[config.mk]
export PLATFORM = ihp-sg13g2
export DESIGN_NAME = alu_sequencer_flat
export DESIGN_NICKNAME = d
export VERILOG_FILES = /design/src/rtl/alu_pkg.sv /design/src/rtl/alu_sequencer_if.sv /design/src/rtl/alu_sequencer.sv /design/src/flat_wrapper.sv
export SDC_FILE = /design/constraint.sdc
export NUM_CORES = 1
export LEC_CHECK = 0
export BUFFER_PORTS_ARGS = -buffer_cell sg13g2_buf_2
export CORE_ASPECT_RATIO = 1.25
export CORE_MARGIN = 22
export CORE_UTILIZATION = 30
export CTS_CLUSTER_SIZE = 4
export DETAILED_ROUTE_END_ITERATION = 6
export PLACE_DENSITY_LB_ADDON = 0.15
export SLEW_MARGIN = 10
export SYNTH_ARGS = -nofsm -noshare
export SYNTH_HDL_FRONTEND = slang
export SYNTH_SLANG_ARGS = --single-unit
[constraint.sdc]
create_clock -name clk -period 2 [get_ports clk]
set_input_delay 0.5 -clock clk [delete_from_list [all_inputs] [get_ports clk]]
set_output_delay 0.5 -clock clk [all_outputs]
set_load 0.005 [all_outputs]
[src/rtl/alu_pkg.sv]
// Shared definitions for the ALU sequencer: op codes, FSM states and the
// multi-pass microsequence constants.
package alu_pkg;

  typedef enum logic [2:0] {
    OP_ADD     = 3'b000,
    OP_SUB     = 3'b001,
    OP_AND     = 3'b010,
    OP_OR      = 3'b011,
    OP_SRL     = 3'b100,
    OP_SRA     = 3'b101,
    OP_ABSDIFF = 3'b110,
    OP_NOR     = 3'b111
  } op_e;

  typedef enum logic [1:0] {
    S_IDLE = 2'd0,
    S_EXEC = 2'd1,
    S_DONE = 2'd2
  } state_e;

  localparam int NOR_PASSES = 3;

  // ALUOp driven on the first pass of each request.
  function automatic logic [2:0] first_pass_op(input op_e op);
    case (op)
      OP_ABSDIFF: first_pass_op = OP_SUB;
      OP_NOR:     first_pass_op = OP_OR;
      default:    first_pass_op = op;
    endcase
  endfunction

endpackage

[src/rtl/alu_sequencer_if.sv]
// Request, ALU and result signals of the ALU sequencer. The slave modport is
// the sequencer; the master modport is the requester/ALU/consumer side.
interface alu_sequencer_if #(
  parameter int TAG_W = 4,
  parameter int CNT_W = 16
) ();
  logic             in_valid;
  logic             in_ready;
  logic [31:0]      in_a;
  logic [31:0]      in_b;
  logic [2:0]       in_op;
  logic [TAG_W-1:0] in_tag;
  logic [31:0]      alu_a;
  logic [31:0]      alu_b;
  logic [2:0]       alu_op;
  logic [31:0]      alu_c;
  logic             res_valid;
  logic             res_ready;
  logic [31:0]      res_data;
  logic [TAG_W-1:0] res_tag;
  logic [CNT_W-1:0] done_count;

  modport slave (
    input  in_valid, in_a, in_b, in_op, in_tag, alu_c, res_ready,
    output in_ready, alu_a, alu_b, alu_op, res_valid, res_data, res_tag, done_count
  );

  modport master (
    output in_valid, in_a, in_b, in_op, in_tag, alu_c, res_ready,
    input  in_ready, alu_a, alu_b, alu_op, res_valid, res_data, res_tag, done_count
  );
endinterface

[src/rtl/alu_sequencer.sv]
// Drives an external combinational ALU one pass per cycle, building ABSDIFF
// and NOR out of SUB/OR passes, and returns tagged results.
module alu_sequencer
  import alu_pkg::*;
#(
  parameter int TAG_W = 4,
  parameter int CNT_W = 16
) (
  input  logic clk,
  input  logic reset,
  alu_sequencer_if.slave bus
);

  state_e           state_q, state_d;
  op_e              op_q, op_d;
  logic [TAG_W-1:0] tag_q, tag_d;
  logic [1:0]       pass_q, pass_d;
  logic [31:0]      t_q, t_d;
  logic [31:0]      alu_a_q, alu_a_d;
  logic [31:0]      alu_b_q, alu_b_d;
  logic [2:0]       alu_op_q, alu_op_d;
  logic [31:0]      res_data_q, res_data_d;
  logic [TAG_W-1:0] res_tag_q, res_tag_d;
  logic [CNT_W-1:0] cnt_q, cnt_d;
  logic             last_pass;
  logic             nor_final;

  assign bus.in_ready   = (state_q == S_IDLE);
  assign bus.res_valid  = (state_q == S_DONE);
  assign bus.alu_a      = alu_a_q;
  assign bus.alu_b      = alu_b_q;
  assign bus.alu_op     = alu_op_q;
  assign bus.res_data   = res_data_q;
  assign bus.res_tag    = res_tag_q;
  assign bus.done_count = cnt_q;

  // ABSDIFF stops after the subtraction unless it came out negative.
  always_comb begin
    case (op_q)
      OP_ABSDIFF: last_pass = (pass_q == 2'd1) || !bus.alu_c[31];
      OP_NOR:     last_pass = (pass_q == 2'(NOR_PASSES - 1));
      default:    last_pass = 1'b1;
    endcase
  end

  assign nor_final = (op_q == OP_NOR) && (pass_q == 2'd1);

  always_comb begin
    state_d    = state_q;
    op_d       = op_q;
    tag_d      = tag_q;
    pass_d     = pass_q;
    t_d        = t_q;
    alu_a_d    = alu_a_q;
    alu_b_d    = alu_b_q;
    alu_op_d   = alu_op_q;
    res_data_d = res_data_q;
    res_tag_d  = res_tag_q;
    cnt_d      = cnt_q;
    case (state_q)
      S_IDLE: begin
        if (bus.in_valid) begin
          op_d     = op_e'(bus.in_op);
          tag_d    = bus.in_tag;
          pass_d   = 2'd0;
          alu_a_d  = bus.in_a;
          alu_b_d  = bus.in_b;
          alu_op_d = first_pass_op(op_e'(bus.in_op));
          state_d  = S_EXEC;
        end
      end
      S_EXEC: begin
        t_d = bus.alu_c;
        if (last_pass) begin
          res_data_d = bus.alu_c;
          res_tag_d  = tag_q;
          state_d    = S_DONE;
        end else begin
          // Follow-on passes: negate (0 - t), then for NOR subtract one (t - 1).
          pass_d   = 2'(pass_q + 2'd1);
          alu_op_d = OP_SUB;
          alu_a_d  = nor_final ? bus.alu_c : 32'd0;
          alu_b_d  = nor_final ? 32'd1 : bus.alu_c;
        end
      end
      S_DONE: begin
        if (bus.res_ready) begin
          cnt_d   = cnt_q + 1'b1;
          state_d = S_IDLE;
        end
      end
      default: state_d = S_IDLE;
    endcase
  end

  always_ff @(posedge clk) begin
    if (!reset) begin
      state_q    <= S_IDLE;
      op_q       <= OP_ADD;
      tag_q      <= '0;
      pass_q     <= '0;
      t_q        <= '0;
      alu_a_q    <= '0;
      alu_b_q    <= '0;
      alu_op_q   <= '0;
      res_data_q <= '0;
      res_tag_q  <= '0;
      cnt_q      <= '0;
    end else begin
      state_q    <= state_d;
      op_q       <= op_d;
      tag_q      <= tag_d;
      pass_q     <= pass_d;
      t_q        <= t_d;
      alu_a_q    <= alu_a_d;
      alu_b_q    <= alu_b_d;
      alu_op_q   <= alu_op_d;
      res_data_q <= res_data_d;
      res_tag_q  <= res_tag_d;
      cnt_q      <= cnt_d;
    end
  end

endmodule

[src/flat_wrapper.sv]
// flat-port wrapper written by rule: the top's interface ports become plain ports
module alu_sequencer_flat import alu_pkg::*;
#(
  parameter int TAG_W = 4,
  parameter int CNT_W = 16
)
  (clk, reset, bus_in_valid, bus_in_a, bus_in_b, bus_in_op, bus_in_tag, bus_alu_c, bus_res_ready, bus_in_ready, bus_alu_a, bus_alu_b, bus_alu_op, bus_res_valid, bus_res_data, bus_res_tag, bus_done_count);
  alu_sequencer_if #(.TAG_W(TAG_W), .CNT_W(CNT_W)) bus_i ();
  input  logic clk;
  input  logic reset;
  input wire logic [$bits(bus_i.in_valid)-1:0] bus_in_valid;
  input wire logic [$bits(bus_i.in_a)-1:0] bus_in_a;
  input wire logic [$bits(bus_i.in_b)-1:0] bus_in_b;
  input wire logic [$bits(bus_i.in_op)-1:0] bus_in_op;
  input wire logic [$bits(bus_i.in_tag)-1:0] bus_in_tag;
  input wire logic [$bits(bus_i.alu_c)-1:0] bus_alu_c;
  input wire logic [$bits(bus_i.res_ready)-1:0] bus_res_ready;
  output wire logic [$bits(bus_i.in_ready)-1:0] bus_in_ready;
  output wire logic [$bits(bus_i.alu_a)-1:0] bus_alu_a;
  output wire logic [$bits(bus_i.alu_b)-1:0] bus_alu_b;
  output wire logic [$bits(bus_i.alu_op)-1:0] bus_alu_op;
  output wire logic [$bits(bus_i.res_valid)-1:0] bus_res_valid;
  output wire logic [$bits(bus_i.res_data)-1:0] bus_res_data;
  output wire logic [$bits(bus_i.res_tag)-1:0] bus_res_tag;
  output wire logic [$bits(bus_i.done_count)-1:0] bus_done_count;
  assign bus_i.in_valid = bus_in_valid;
  assign bus_i.in_a = bus_in_a;
  assign bus_i.in_b = bus_in_b;
  assign bus_i.in_op = bus_in_op;
  assign bus_i.in_tag = bus_in_tag;
  assign bus_i.alu_c = bus_alu_c;
  assign bus_i.res_ready = bus_res_ready;
  assign bus_in_ready = bus_i.in_ready;
  assign bus_alu_a = bus_i.alu_a;
  assign bus_alu_b = bus_i.alu_b;
  assign bus_alu_op = bus_i.alu_op;
  assign bus_res_valid = bus_i.res_valid;
  assign bus_res_data = bus_i.res_data;
  assign bus_res_tag = bus_i.res_tag;
  assign bus_done_count = bus_i.done_count;
  alu_sequencer #(.TAG_W(TAG_W), .CNT_W(CNT_W)) u_core (.clk(clk), .reset(reset), .bus(bus_i));
endmodule
# Word-level counts from Yosys, hierarchy flattened
# Cells that the tools add are included.
# word_totals
ff_bits,130
latchBits,0
ram_bits,0
mem_bits_ro,0
inputBits,107
out_inout_bits,121
word_cells,54
n_memories,0
# classes
n_addsub,2
multipliers,0
n_div,0
order_cmp,0
eq_ne,12
shifts,0
mux,20
bitwise,0
n_reduce_logical,10
# op_table
operator,n
$mux W32,6
$pmux W32 S2,2
$add A16 B1 Y16 const B,1
$eq A3 B3 Y1 const B,4
$pmux W3 S2,2
$mux W2,5
$mux W3,2
$ne A2 B2 Y1 const B,3
$pmux W2 S3,1
$reduce_and A2 Y1,3
$reduce_and A3 Y1,2
$eq A2 B1 Y1 const B,2
$eq A2 B2 Y1 const B,2
$pmux W2 S2,1
$add A2 B1 Y2 const B,1
$logic_not A2 Y1,1
$ne A2 B1 Y1 const B,1
$pmux W1 S2,1
$reduce_bool A2 Y1,1
$logic_and A1 B1 Y1,1
$logic_not A1 Y1,1
$logic_or A1 B1 Y1,1

# Logic depth before layout (Yosys ltp)
# Gate-level depths: netlist of run 1.
# depth
word_depth,5
mapped_depth,7
mapped_depth_nobuf,4

# Worst setup path after synthesis of run 1
# OpenSTA, ideal clock, no wires.
# synth_timing
path_type,input to register
start,input bus_res_ready
end,register u_core.cnt_q[15] (netlist: u_core.bus.done_count[15])
setup_time_ps,122
t_arrival_ps,1267
required_ps,1878
path_slack_ps,611
stages,6
n_path_buf,2
path_cell_list,and4_1 buf_4 nand4_1 buf_4 nor4_2 mux2_1
# synth_via
elab_chain_cells,1
# synth_lines
item,line_no,source
"start, declared",flat_wrapper.sv:17,input wire logic [$bits(bus_i.res_ready)-1:0] bus_res_ready;
$reduce_and A2 Y1 (no line),--,
"end signal, assigned",alu_sequencer.sv:120,cnt_q <= cnt_d;
"end, declared",alu_sequencer.sv:24,"logic [CNT_W-1:0] cnt_q, cnt_d;"
# No other way between the ends.
# A chain may end at the register's enable or synchronous reset.

# Worst setup path after layout of run 1
# layout_timing
start,register u_core.state_q[1]
end,register u_core.alu_b_q[10] (netlist: u_core.bus.alu_b[10])
# layout_via
elab_chain_cells,3
elab_cells_between_ends,7
classes_between,eq/ne: 3; mux: 1; reduce/logical: 3
# layout_lines
item,line_no,source
"start, declared",alu_sequencer.sv:14,"state_e state_q, state_d;"
"start signal, assigned",alu_sequencer.sv:110,state_q <= state_d;
$eq A2 B1 Y1 or $logic_not A2 Y1 (tied branches),alu_sequencer.sv:60,case (state_q)
$ne A2 B2 Y1 (no line) or $reduce_bool A2 Y1 (tied branches),--,
$reduce_and A3 Y1 (no line),--,
"end signal, assigned",alu_sequencer.sv:116,alu_b_q <= alu_b_d;
"end, declared",alu_sequencer.sv:20,"logic [31:0] alu_b_q, alu_b_d;"
# Parallel ways exist; a longest one is shown, timed or not.

==> results.yml, run 1 <==
outcome:
  outcome: "complete, but fails checks"
  violations: "max-fanout violations"
flow_run:
  cap_violations: 0
synth:
  ys_seq_area_frac: 0.498
  ys_types: 33
  ys.flop_type: "dfrbpq_1"
  netlist_area_um2: 12800
  synthTopCellsByArea: "dfrbpq_1 (50%), mux2_1 (15%), and2_1 (7.9%), a221oi_1 (3.7%), and3_1 (3.3%)"
  yosys.area.top_type: "dfrbpq_1"
  synth_cells: 652
  avgSynthCellArea_um2: 19.6
  synth_top_area_share: 0.498
  yosys_warnings: 1
  ys_seq_elements: 130
timing:
  drv_fanout: 1
  final-setup-viol-count: 0
  slew_headroom: 0.843
  max_slew.worst_pin.slew_ns: 0.395
  fmax_mhz: 609
  fin_crit_ns: 1.64
  hold_violations: 0
  final.setup.tns_ns: 0
  rsz0062_at_grt: "no"
  post-route-period-util: 0.821
  worst_clock_skew_ns: 0.00747
  final_max_slew_viol_count: 0
clock_network:
  postCtsHoldBufs: 0
  htreeDepth: 5
  cts_tree: "done"
  clk_latency_ns: 0.37
  clock_sinks: 130
  post_cts_resized: 0
  cts_inserted_buffers: 49
  cts_root_buf: "buf_8"
  cts_buffer_depth: 3
  post-cts-setup-buffers: 0
  clkTransAtPathRegs_ns: 0.03
route:
  via_per_inst: 5.32
  drtPass1Iterations: 4
  wl_per_cell_um: 31.2
  vias: 5708
  drtAntennaViolNets: 0
  finalWirelength_um: 33500
  drcViolationCount: 0
  drt_iter0_drc: 211
global_route:
  antenna_found_initial: 0
  grt_pass1_vias: 6268
  grt-ovfl-total: 0
  use_metal3: 0.116
  grt_util_metal2: 0.169
  grt.busiest_layer: "Metal2"
  grt_pass1_wl_um: 48400
  grtUsagemetal4: 0
  grtUsageTotal: 0.0701
  grt_start_max_net_pins: 17
critical_path:
  path_depth: 7
  critPathMostFrequentCell: "buf_1"
  slowest_delay_ns: 0.27
  worstReg2RegStart: "u_core.state_q[1]$_SDFFE_PN0P_"
  rr_worst_depth: 7
  cp.required_ns: 2.25
  critPathBufInv: 3
  startpoint_type: "flip-flop"
  r2r_slack_ns: 0.36
  path_delay_family: "buffers and inverters"
  worst_setup_path_end_kind: "flip-flop"
  r2r-end: "u_core.bus.alu_b[10]$_SDFFE_PN0P_"
  crit_type: "flip-flop to flip-flop"
  crit_chain: "nand2b_1 -> buf_1 -> buf_1 -> buf_1 -> mux2_1 -> and3_1 -> mux2_1"
  worstPathArrival_ns: 1.89
  cp_slowest_cell: "buf_1"
  path_max_fanout: 8
floorplan:
  rows: 60
  coreArea_um2: 41800
  top_level_ports: 228
  tap-cell-count: 0
  die_area_um2: 62900
  die_height_um: 275
  start_util: 0.306
  die_x_um: 229
pwr:
  power.leakage_nw: 1640
  ir_drop_v: 0.00851
  power.density_nw_per_um2: 461
final_layout:
  instances_no_fill: 1073
  drive_gt1_frac: 0.274
  nets: 1180
  diodes: 0
  area_growth_pct: 32.6
place:
  post-dp-hpwl_um: 27100
  dpl.cell_count: 1022
  numPortBuffers: 227
  place.gp.congestion: 0.569
hold_path:
  min_to: "u_core.tag_q[2]$_SDFFE_PN0P_"
  hold_start: "u_core.tag_q[2]$_SDFFE_PN0P_"
  min_path_cells: 2
  min_path_type: "flip-flop to flip-flop"
-- tightest hold or removal path, cell delays in order, from the launching register on --
cell and delay [ns]:
dfrbpq_1 0.17, nand2b_1 0.04, a21oi_1 0.05
-- synth_stat cells, types with 3 or more instances --
| master | number |
|---|---|
| a22oi_1 | 32 |
| buf_16 | 3 |
| nor2b_1 | 3 |
| nand2_1 | 12 |
| and2_1 | 111 |
| buf_4 | 11 |
| o21ai_1 | 9 |
| buf_2 | 13 |
| nor2_1 | 47 |
| or3_1 | 5 |
| and3_1 | 33 |
| a21oi_1 | 15 |
| a221oi_1 | 33 |
| nand4_1 | 8 |
| a21o_1 | 3 |
| buf_8 | 16 |
| dfrbpq_1 | 130 |
| nand3_1 | 4 |
| nand2b_1 | 9 |
| inv_1 | 7 |
| mux2_1 | 106 |
| xor2_1 | 6 |
| buf_1 | 23 |
-- registers in the layout, indices dropped and copies added, names as in the netlist --
| register | count |
|---|---|
| u_core.bus.alu_a | 32 |
| u_core.bus.alu_b | 32 |
| u_core.bus.alu_op | 3 |
| u_core.bus.done_count | 16 |
| u_core.bus.res_data | 32 |
| u_core.bus.res_tag | 4 |
| u_core.op_q | 3 |
| u_core.pass_q | 2 |
| u_core.state_q | 2 |
| u_core.tag_q | 4 |
-- metal layers --
layer	share of wire	wire, µm	vias up
Metal1	-	-	3121
Metal2	0.53	17600	2552
Metal3	0.47	15600	35
Metal4	0.0059	196	0
Metal5	0	0	-
-- how the worst max path moves through the flow --
stage                                   startpoint                                endpoint  slack (ns)
global placement                     bus_res_ready   u_core.bus.done_count[9]$_SDFFE_PN0P_        0.33
global route        u_core.state_q[1]$_SDFFE_PN0P_        u_core.bus.alu_b[8]$_SDFFE_PN0P_        0.19
detailed placement                    bus_in_valid       u_core.bus.alu_a[26]$_SDFFE_PN0P_        0.30
CTS                 u_core.state_q[1]$_SDFFE_PN0P_       u_core.bus.alu_b[12]$_SDFFE_PN0P_        0.32
floorplan                            bus_res_ready  u_core.bus.done_count[15]$_SDFFE_PN0P_        0.61
finish              u_core.state_q[1]$_SDFFE_PN0P_       u_core.bus.alu_b[10]$_SDFFE_PN0P_        0.36
-- final cells by class --
cell class / instances / area (µm²)
fillers: 2669 / 24800
flip-flops and latches: 130 / 6370
multi-input cells: 448 / 5420
repair buffers: 307 / 2670
clock buffers: 49 / 1500
tie cells: 130 / 943
inverters: 7 / 38.1
clock inverters: 2 / 10.9
-- layout by cell type (no fill, tap or decap), types with 15 or more instances in the layout --
master and instances:
nor2_1 47, buf_1 68, buf_8 33, tiehi 130, buf_16 16, a22oi_1 32, and2_1 111, mux2_1 106
and3_1 33, a21oi_1 15, dfrbpq_1 130, a221oi_1 33, buf_2 237
-- cell families (layout without fill, tap and decap cells) --
family | after synthesis | after routing | synth area share
flops | 130 | 130 | 0.498
mux | 106 | 106 | 0.150
other cells | 1 | 130 | 0.000568
simple gates | 241 | 241 | 0.178
xor+xnor | 8 | 8 | 0.00908
compound gates | 93 | 93 | 0.0857
buf+inv | 73 | 365 | 0.0779
-- metrics by stage --
step	setup WS [ns]	utilization	area, µm²	total power [mW]	hold slack, ns
after floorplan	0.611	-	13700	4.22	0.280
after global placement	0.333	0.369	15400	4.49	0.294
after detailed placement	0.298	0.369	15400	4.49	0.296
after CTS	0.323	0.406	17000	7.90	0.283
after global routing	0.187	0.406	17000	8.10	0.277
final	0.357	0.406	17000	7.82	0.301
-- report_power, final --
group | switching (mW) | total [mW] | internal [mW]
combinational | 0.318 | 0.670 | 0.352
clock | 1.00 | 3.37 | 2.37
sequential | 0.0584 | 3.78 | 3.72
No activity file was read; power rests on OpenSTA's default activity.
==> inputs of run 2 (changes only) <==
--- a/config.mk
+++ b/config.mk
@@ -5,6 +5,7 @@
 export SDC_FILE = /design/constraint.sdc
 export NUM_CORES = 1
 export LEC_CHECK = 0
+export ABC_AREA = 1
 export BUFFER_PORTS_ARGS = -buffer_cell sg13g2_buf_2
 export CORE_ASPECT_RATIO = 1.25
 export CORE_MARGIN = 22
==> constraint.sdc (replaced) <==
create_clock -name clk -period 1.7 [get_ports clk]
set_input_delay 0.425 -clock clk [delete_from_list [all_inputs] [get_ports clk]]
set_output_delay 0.425 -clock clk [all_outputs]
set_load 0.005 [all_outputs]
==> results.yml, run 2 <==
pwr:
  share_comb_of_total_power: 0.086
  seqPwrFrac: 0.489
  power.leakage_nw: 1340
  ir_drop_v: 0.00880
  swShare: 0.177
  p_int_mw: 7.58
  p_sw_mw: 1.63
  power_frac_clock: 0.425
  power.density_nw_per_um2: 577
route:
  drtAntennaViolNets: 0
  drcViolationCount: 0
  wl_per_cell_um: 27.6
  finalWirelength_um: 30800
  via_per_inst: 5.28
  drtPass1Iterations: 4
  drt_iter0_drc: 249
  vias: 5884
timing:
  final-setup-viol-count: 0
  drv_fanout: 1
  rsz0062_at_grt: "no"
  fin_crit_ns: 1.49
  post-route-period-util: 0.876
  final_max_slew_viol_count: 0
  fin_ws_ns: 0.211
  slew_headroom: 0.898
  max_slew.worst_pin.slew_ns: 0.256
  final.setup.tns_ns: 0
  hold_violations: 0
  worst_clock_skew_ns: 0.00534
  fmax_mhz: 671
floorplan:
  coreArea_um2: 36000
  top_level_ports: 228
  die_height_um: 257
  die_area_um2: 55000
  rows: 56
  tap-cell-count: 0
  die_x_um: 214
  start_util: 0.302
clock_network:
  post-cts-setup-buffers: 0
  cts_root_buf: "buf_8"
  cts_inserted_buffers: 49
  clkTransAtPathRegs_ns: 0.02
  postCtsHoldBufs: 0
  cts_tree: "done"
  clock_sinks: 130
  clk_latency_ns: 0.37
  post_cts_resized: 0
  htreeDepth: 5
  cts_buffer_depth: 3
synth:
  yosys_warnings: 1
  synth_top_area_share: 0.587
  synth_cells: 656
  ys_types: 23
  ys_seq_area_frac: 0.587
  ys_seq_elements: 130
  yosys.area.top_type: "dfrbpq_1"
  synthTopCellsByArea: "dfrbpq_1 (59%), a21oi_1 (9.5%), o21ai_1 (8.4%), a22oi_1 (6.4%), buf_1 (3.5%)"
  netlist_area_um2: 10900
  avgSynthCellArea_um2: 16.6
  ys.flop_type: "dfrbpq_1"
  post-synth-top-count-cell: "dfrbpq_1"
  ys_top_cells_by_count: "dfrbpq_1 (130), a21oi_1 (114), o21ai_1 (100), inv_1 (65), a22oi_1 (64)"
final_layout:
  diodes: 0
  fillers: 2280
  drive_gt1_frac: 0.278
  layout_common_cells: "buf_2 (239), dfrbpq_1 (130), tiehi (130)"
  nets: 1221
  multiInputGateArea_um2: 3720
  seq_area_um2: 6370
  area_growth_pct: 47.0
  instances_no_fill: 1114
  layout_commonest_cell: "buf_2"
critical_path:
  startpoint_type: "flip-flop"
  slowest_delay_ns: 0.29
  crit_chain: "inv_1 -> nor2_1 -> nand3_1 -> inv_1 -> buf_2 -> a22oi_1 -> nor2_1 -> a21oi_1 -> nor2_1"
  path_max_fanout: 8
  worst_setup_path_end_kind: "flip-flop"
  cp.required_ns: 1.94
  path_delay_family: "buffers and inverters"
  critPathBufInv: 3
  worstPathArrival_ns: 1.73
  cp_slowest_cell: "inv_1"
  crit_type: "flip-flop to flip-flop"
  critPathMostFrequentCell: "nor2_1"
hold_path:
  min_path_type: "input port to flip-flop"
place:
  place.gp.congestion: 0.552
  dpl.cell_count: 1063
  place_ws_ns: 0.000514
  post-dp-hpwl_um: 25400
  numPortBuffers: 227
global_route:
  grt-ovfl-total: 0
  grt_start_max_net_pins: 17
  grtUsageTotal: 0.0745
  antenna_found_initial: 0
  grt_pass1_vias: 6173
  grt_pass1_wl_um: 44500
outcome:
  violations: "max-fanout violations"
  outcome: "complete, but fails checks"
flow_run:
  cap_violations: 0
-- run 2: cell count changes after synthesis, sizes merged, moves of 32 or more --
cell / before / now
a21oi: 16 / 114
inv: 7 / 66
and3: 33 / 0
o21ai: 9 / 100
mux2: 106 / 0
and2: 111 / 2
a221oi: 33 / 1
a22oi: 32 / 64
-- run 2: final cells by class --
type | instances | area share
Timing Repair Buffer | 332 | 0.191
Clock inverter | 2 | 0.000682
Clock buffer | 49 | 0.0942
Multi-Input combinational cell | 405 | 0.233
Inverter | 66 | 0.0228
Sequential cell | 130 | 0.399
Tie cell | 130 | 0.0591
-- run 2: kinds of logic after synthesis --
kind of cell	Yosys count	synth area share
compound gates	279	0.244
other cells	1	0.000668
flops	130	0.587
simple gates	126	0.0988
buf+inv	120	0.0699
-- run 2: tightest hold or removal path, cell delays in order --
cell,delay (ns)
buf_2,0.06
o21ai_1,0.09
a21oi_1,0.03
-- run 2: layer usage --
metal | track usage | share of wire | vias up | wire, µm
Metal5 | 0 | 0 | - | 0
Metal1 | - | - | 3173 | -
Metal3 | 0.118 | 0.45 | 42 | 13700
Metal4 | 0.000650 | 0.012 | 0 | 367
Metal2 | 0.187 | 0.54 | 2669 | 16600
-- run 2: stage by stage --
stage / utilization / power [mW] / hold WS (ns) / cell area, µm²
2_1_floorplan: - / 4.86 / 0.266 / 11800
3_3_place_gp: 0.402 / 5.33 / 0.274 / 14400
3_5_place_dp: 0.402 / 5.33 / 0.278 / 14400
4_1_cts: 0.444 / 9.30 / 0.233 / 16000
5_1_grt: 0.444 / 9.54 / 0.245 / 16000
6_report: 0.444 / 9.21 / 0.265 / 16000
-- run 2: path summary, 6_finish.rpt --
kind	startpoint	end	slack [ns]	cells past startpoint
setup / recovery	u_core.pass_q[0]$_SDFFE_PN0P_	u_core.bus.alu_a[15]$_SDFFE_PN0P_	0.21	9
hold / removal	bus_in_tag[3]	u_core.tag_q[3]$_SDFFE_PN0P_	0.27	3
setup reg to reg	u_core.pass_q[0]$_SDFFE_PN0P_	u_core.bus.alu_a[15]$_SDFFE_PN0P_	0.21	9
hold reg to reg	u_core.bus.res_tag[1]$_SDFFE_PN0P_	u_core.bus.res_tag[1]$_SDFFE_PN0P_	0.28	2
-- run 2: power by group through the flow --
stage / Clock, mW / Combinational (mW) / Sequential, mW
floorplan: 0 / 0.341 / 4.52
global placement: 0 / 0.798 / 4.53
detailed placement: 0 / 0.799 / 4.53
CTS: 3.99 / 0.802 / 4.50
global route: 4.13 / 0.890 / 4.51
finish: 3.92 / 0.792 / 4.50
==> inputs of run 3 (changes only) <==
--- a/config.mk
+++ b/config.mk
@@ -10,9 +10,8 @@
 export CORE_ASPECT_RATIO = 1.25
 export CORE_MARGIN = 22
 export CORE_UTILIZATION = 30
-export CTS_CLUSTER_SIZE = 4
 export DETAILED_ROUTE_END_ITERATION = 6
-export PLACE_DENSITY_LB_ADDON = 0.15
+export PLACE_DENSITY = 0.52
 export SLEW_MARGIN = 10
 export SYNTH_ARGS = -nofsm -noshare
 export SYNTH_HDL_FRONTEND = slang
==> results.yml, run 3 (synthesized netlist as in run 2, its figures left out) <==
floorplan:
  tap-cell-count: 0
  rows: 56
  start_util: 0.302
  top_level_ports: 228
  die_x_um: 214
  coreArea_um2: 36000
  die_area_um2: 55000
  die_height_um: 257
place:
  dpl.cell_count: 1068
  post-dp-hpwl_um: 26100
  place_ws_ns: 0.00196
  place.gp.congestion: 0.554
  numPortBuffers: 227
global_route:
  grtUsageTotal: 0.0775
  grt-ovfl-total: 0
  grt_pass1_wl_um: 45800
  antenna_found_initial: 0
  grt_start_max_net_pins: 17
  grt_pass1_vias: 6225
critical_path:
  crit_chain: "inv_4 -> nand3_1 -> nor2_2 -> nand4_1 -> nor3_2 -> nand4_1 -> buf_1 -> nor2_2 -> and2_1 -> nor2_1 -> nor3_1"
  slowest_delay_ns: 0.20
  crit_type: "flip-flop to flip-flop"
  cp.required_ns: 1.95
  path_max_fanout: 3
  cp_slowest_cell: "dfrbpq_1"
  worst_setup_path_end_kind: "flip-flop"
  worstPathArrival_ns: 1.67
  startpoint_type: "flip-flop"
route:
  finalWirelength_um: 31800
  wl_per_cell_um: 28.4
  drtPass1Iterations: 4
  drcViolationCount: 0
  drt_iter0_drc: 314
  drtAntennaViolNets: 0
  vias: 5925
  via_per_inst: 5.29
final_layout:
  layout_common_cells: "buf_2 (241), dfrbpq_1 (130), tiehi (130)"
  diodes: 0
  area_growth_pct: 46.2
  nets: 1226
  instances_no_fill: 1119
  drive_gt1_frac: 0.272
  layout_commonest_cell: "buf_2"
pwr:
  total_power_mw: 9.21
  ir_drop_v: 0.00748
  power.leakage_nw: 1340
  power.density_nw_per_um2: 580
timing:
  post-route-period-util: 0.832
  slew_headroom: 0.896
  rsz0062_at_grt: "no"
  fmax_mhz: 707
  fin_ws_ns: 0.286
  drv_fanout: 1
  final-setup-viol-count: 0
  max_slew.worst_pin.slew_ns: 0.262
  final_max_slew_viol_count: 0
  worst_clock_skew_ns: 0.0213
  fin_hold_ws_ns: 0.255
  fin_crit_ns: 1.41
  final.setup.tns_ns: 0
  hold_violations: 0
clock_network:
  cts_root_buf: "buf_8"
  post_cts_resized: 0
  cts_inserted_buffers: 49
  cts_tree: "done"
  clk_latency_ns: 0.38
  htreeDepth: 5
  post-cts-setup-buffers: 0
  clock_sinks: 130
  cts_buffer_depth: 3
  clkTransAtPathRegs_ns: 0.03
  postCtsHoldBufs: 0
outcome:
  violations: "max-fanout violations"
  outcome: "complete, but fails checks"
flow_run:
  cap_violations: 0
hold_path:
  min_path_type: "input port to flip-flop"
## run 3: through the flow
| step | util | instance area (µm²) |
|---|---|---|
| 2_1_floorplan | - | 11800 |
| 3_3_place_gp | 0.399 | 14400 |
| 3_5_place_dp | 0.399 | 14400 |
| 4_1_cts | 0.441 | 15900 |
| 5_1_grt | 0.441 | 15900 |
| 6_report | 0.441 | 15900 |
## run 3: layer usage
layer   up-vias  track usage  routed length (µm)
Metal5        -            0                   0
Metal4        0            0                 665
Metal3       86        0.121               13900
Metal2     2656        0.197               17200
Metal1     3183            -                   -
## run 3: critical path: cells and delay by family, from the launching register on
kind | cells | cell delay (ns)
DFF | 1 | 0.20
and+or+nand+nor | 9 | 0.94
buffers and inverters | 2 | 0.15
## run 3: path summary, 6_finish.rpt
path / endpoint / slack [ns] / cells past startpoint / startpoint
worst max-delay path: u_core.bus.done_count[13]$_SDFFE_PN0P_ / 0.29 / 11 / u_core.state_q[0]$_SDFFE_PN0P_
worst min-delay path: u_core.tag_q[3]$_SDFFE_PN0P_ / 0.26 / 3 / bus_in_tag[3]
worst min register to register: u_core.bus.res_data[24]$_SDFFE_PN0P_ / 0.28 / 2 / u_core.bus.res_data[24]$_SDFFE_PN0P_
worst max register to register: u_core.bus.done_count[13]$_SDFFE_PN0P_ / 0.29 / 11 / u_core.state_q[0]$_SDFFE_PN0P_
## run 3: area by class of cell
cell class	count	area [µm²]
Fill cell	2278	20100
Inverter	66	365
Multi-Input combinational cell	405	3720
Timing Repair Buffer	337	2960
Tie cell	130	943
Sequential cell	130	6370
Clock buffer	49	1500
Clock inverter	2	10.9
## run 3: where the power goes
group	internal, mW	switching (mW)	total, mW
logic	0.346	0.431	0.778
clock network	2.79	1.14	3.93
registers	4.42	0.0764	4.50
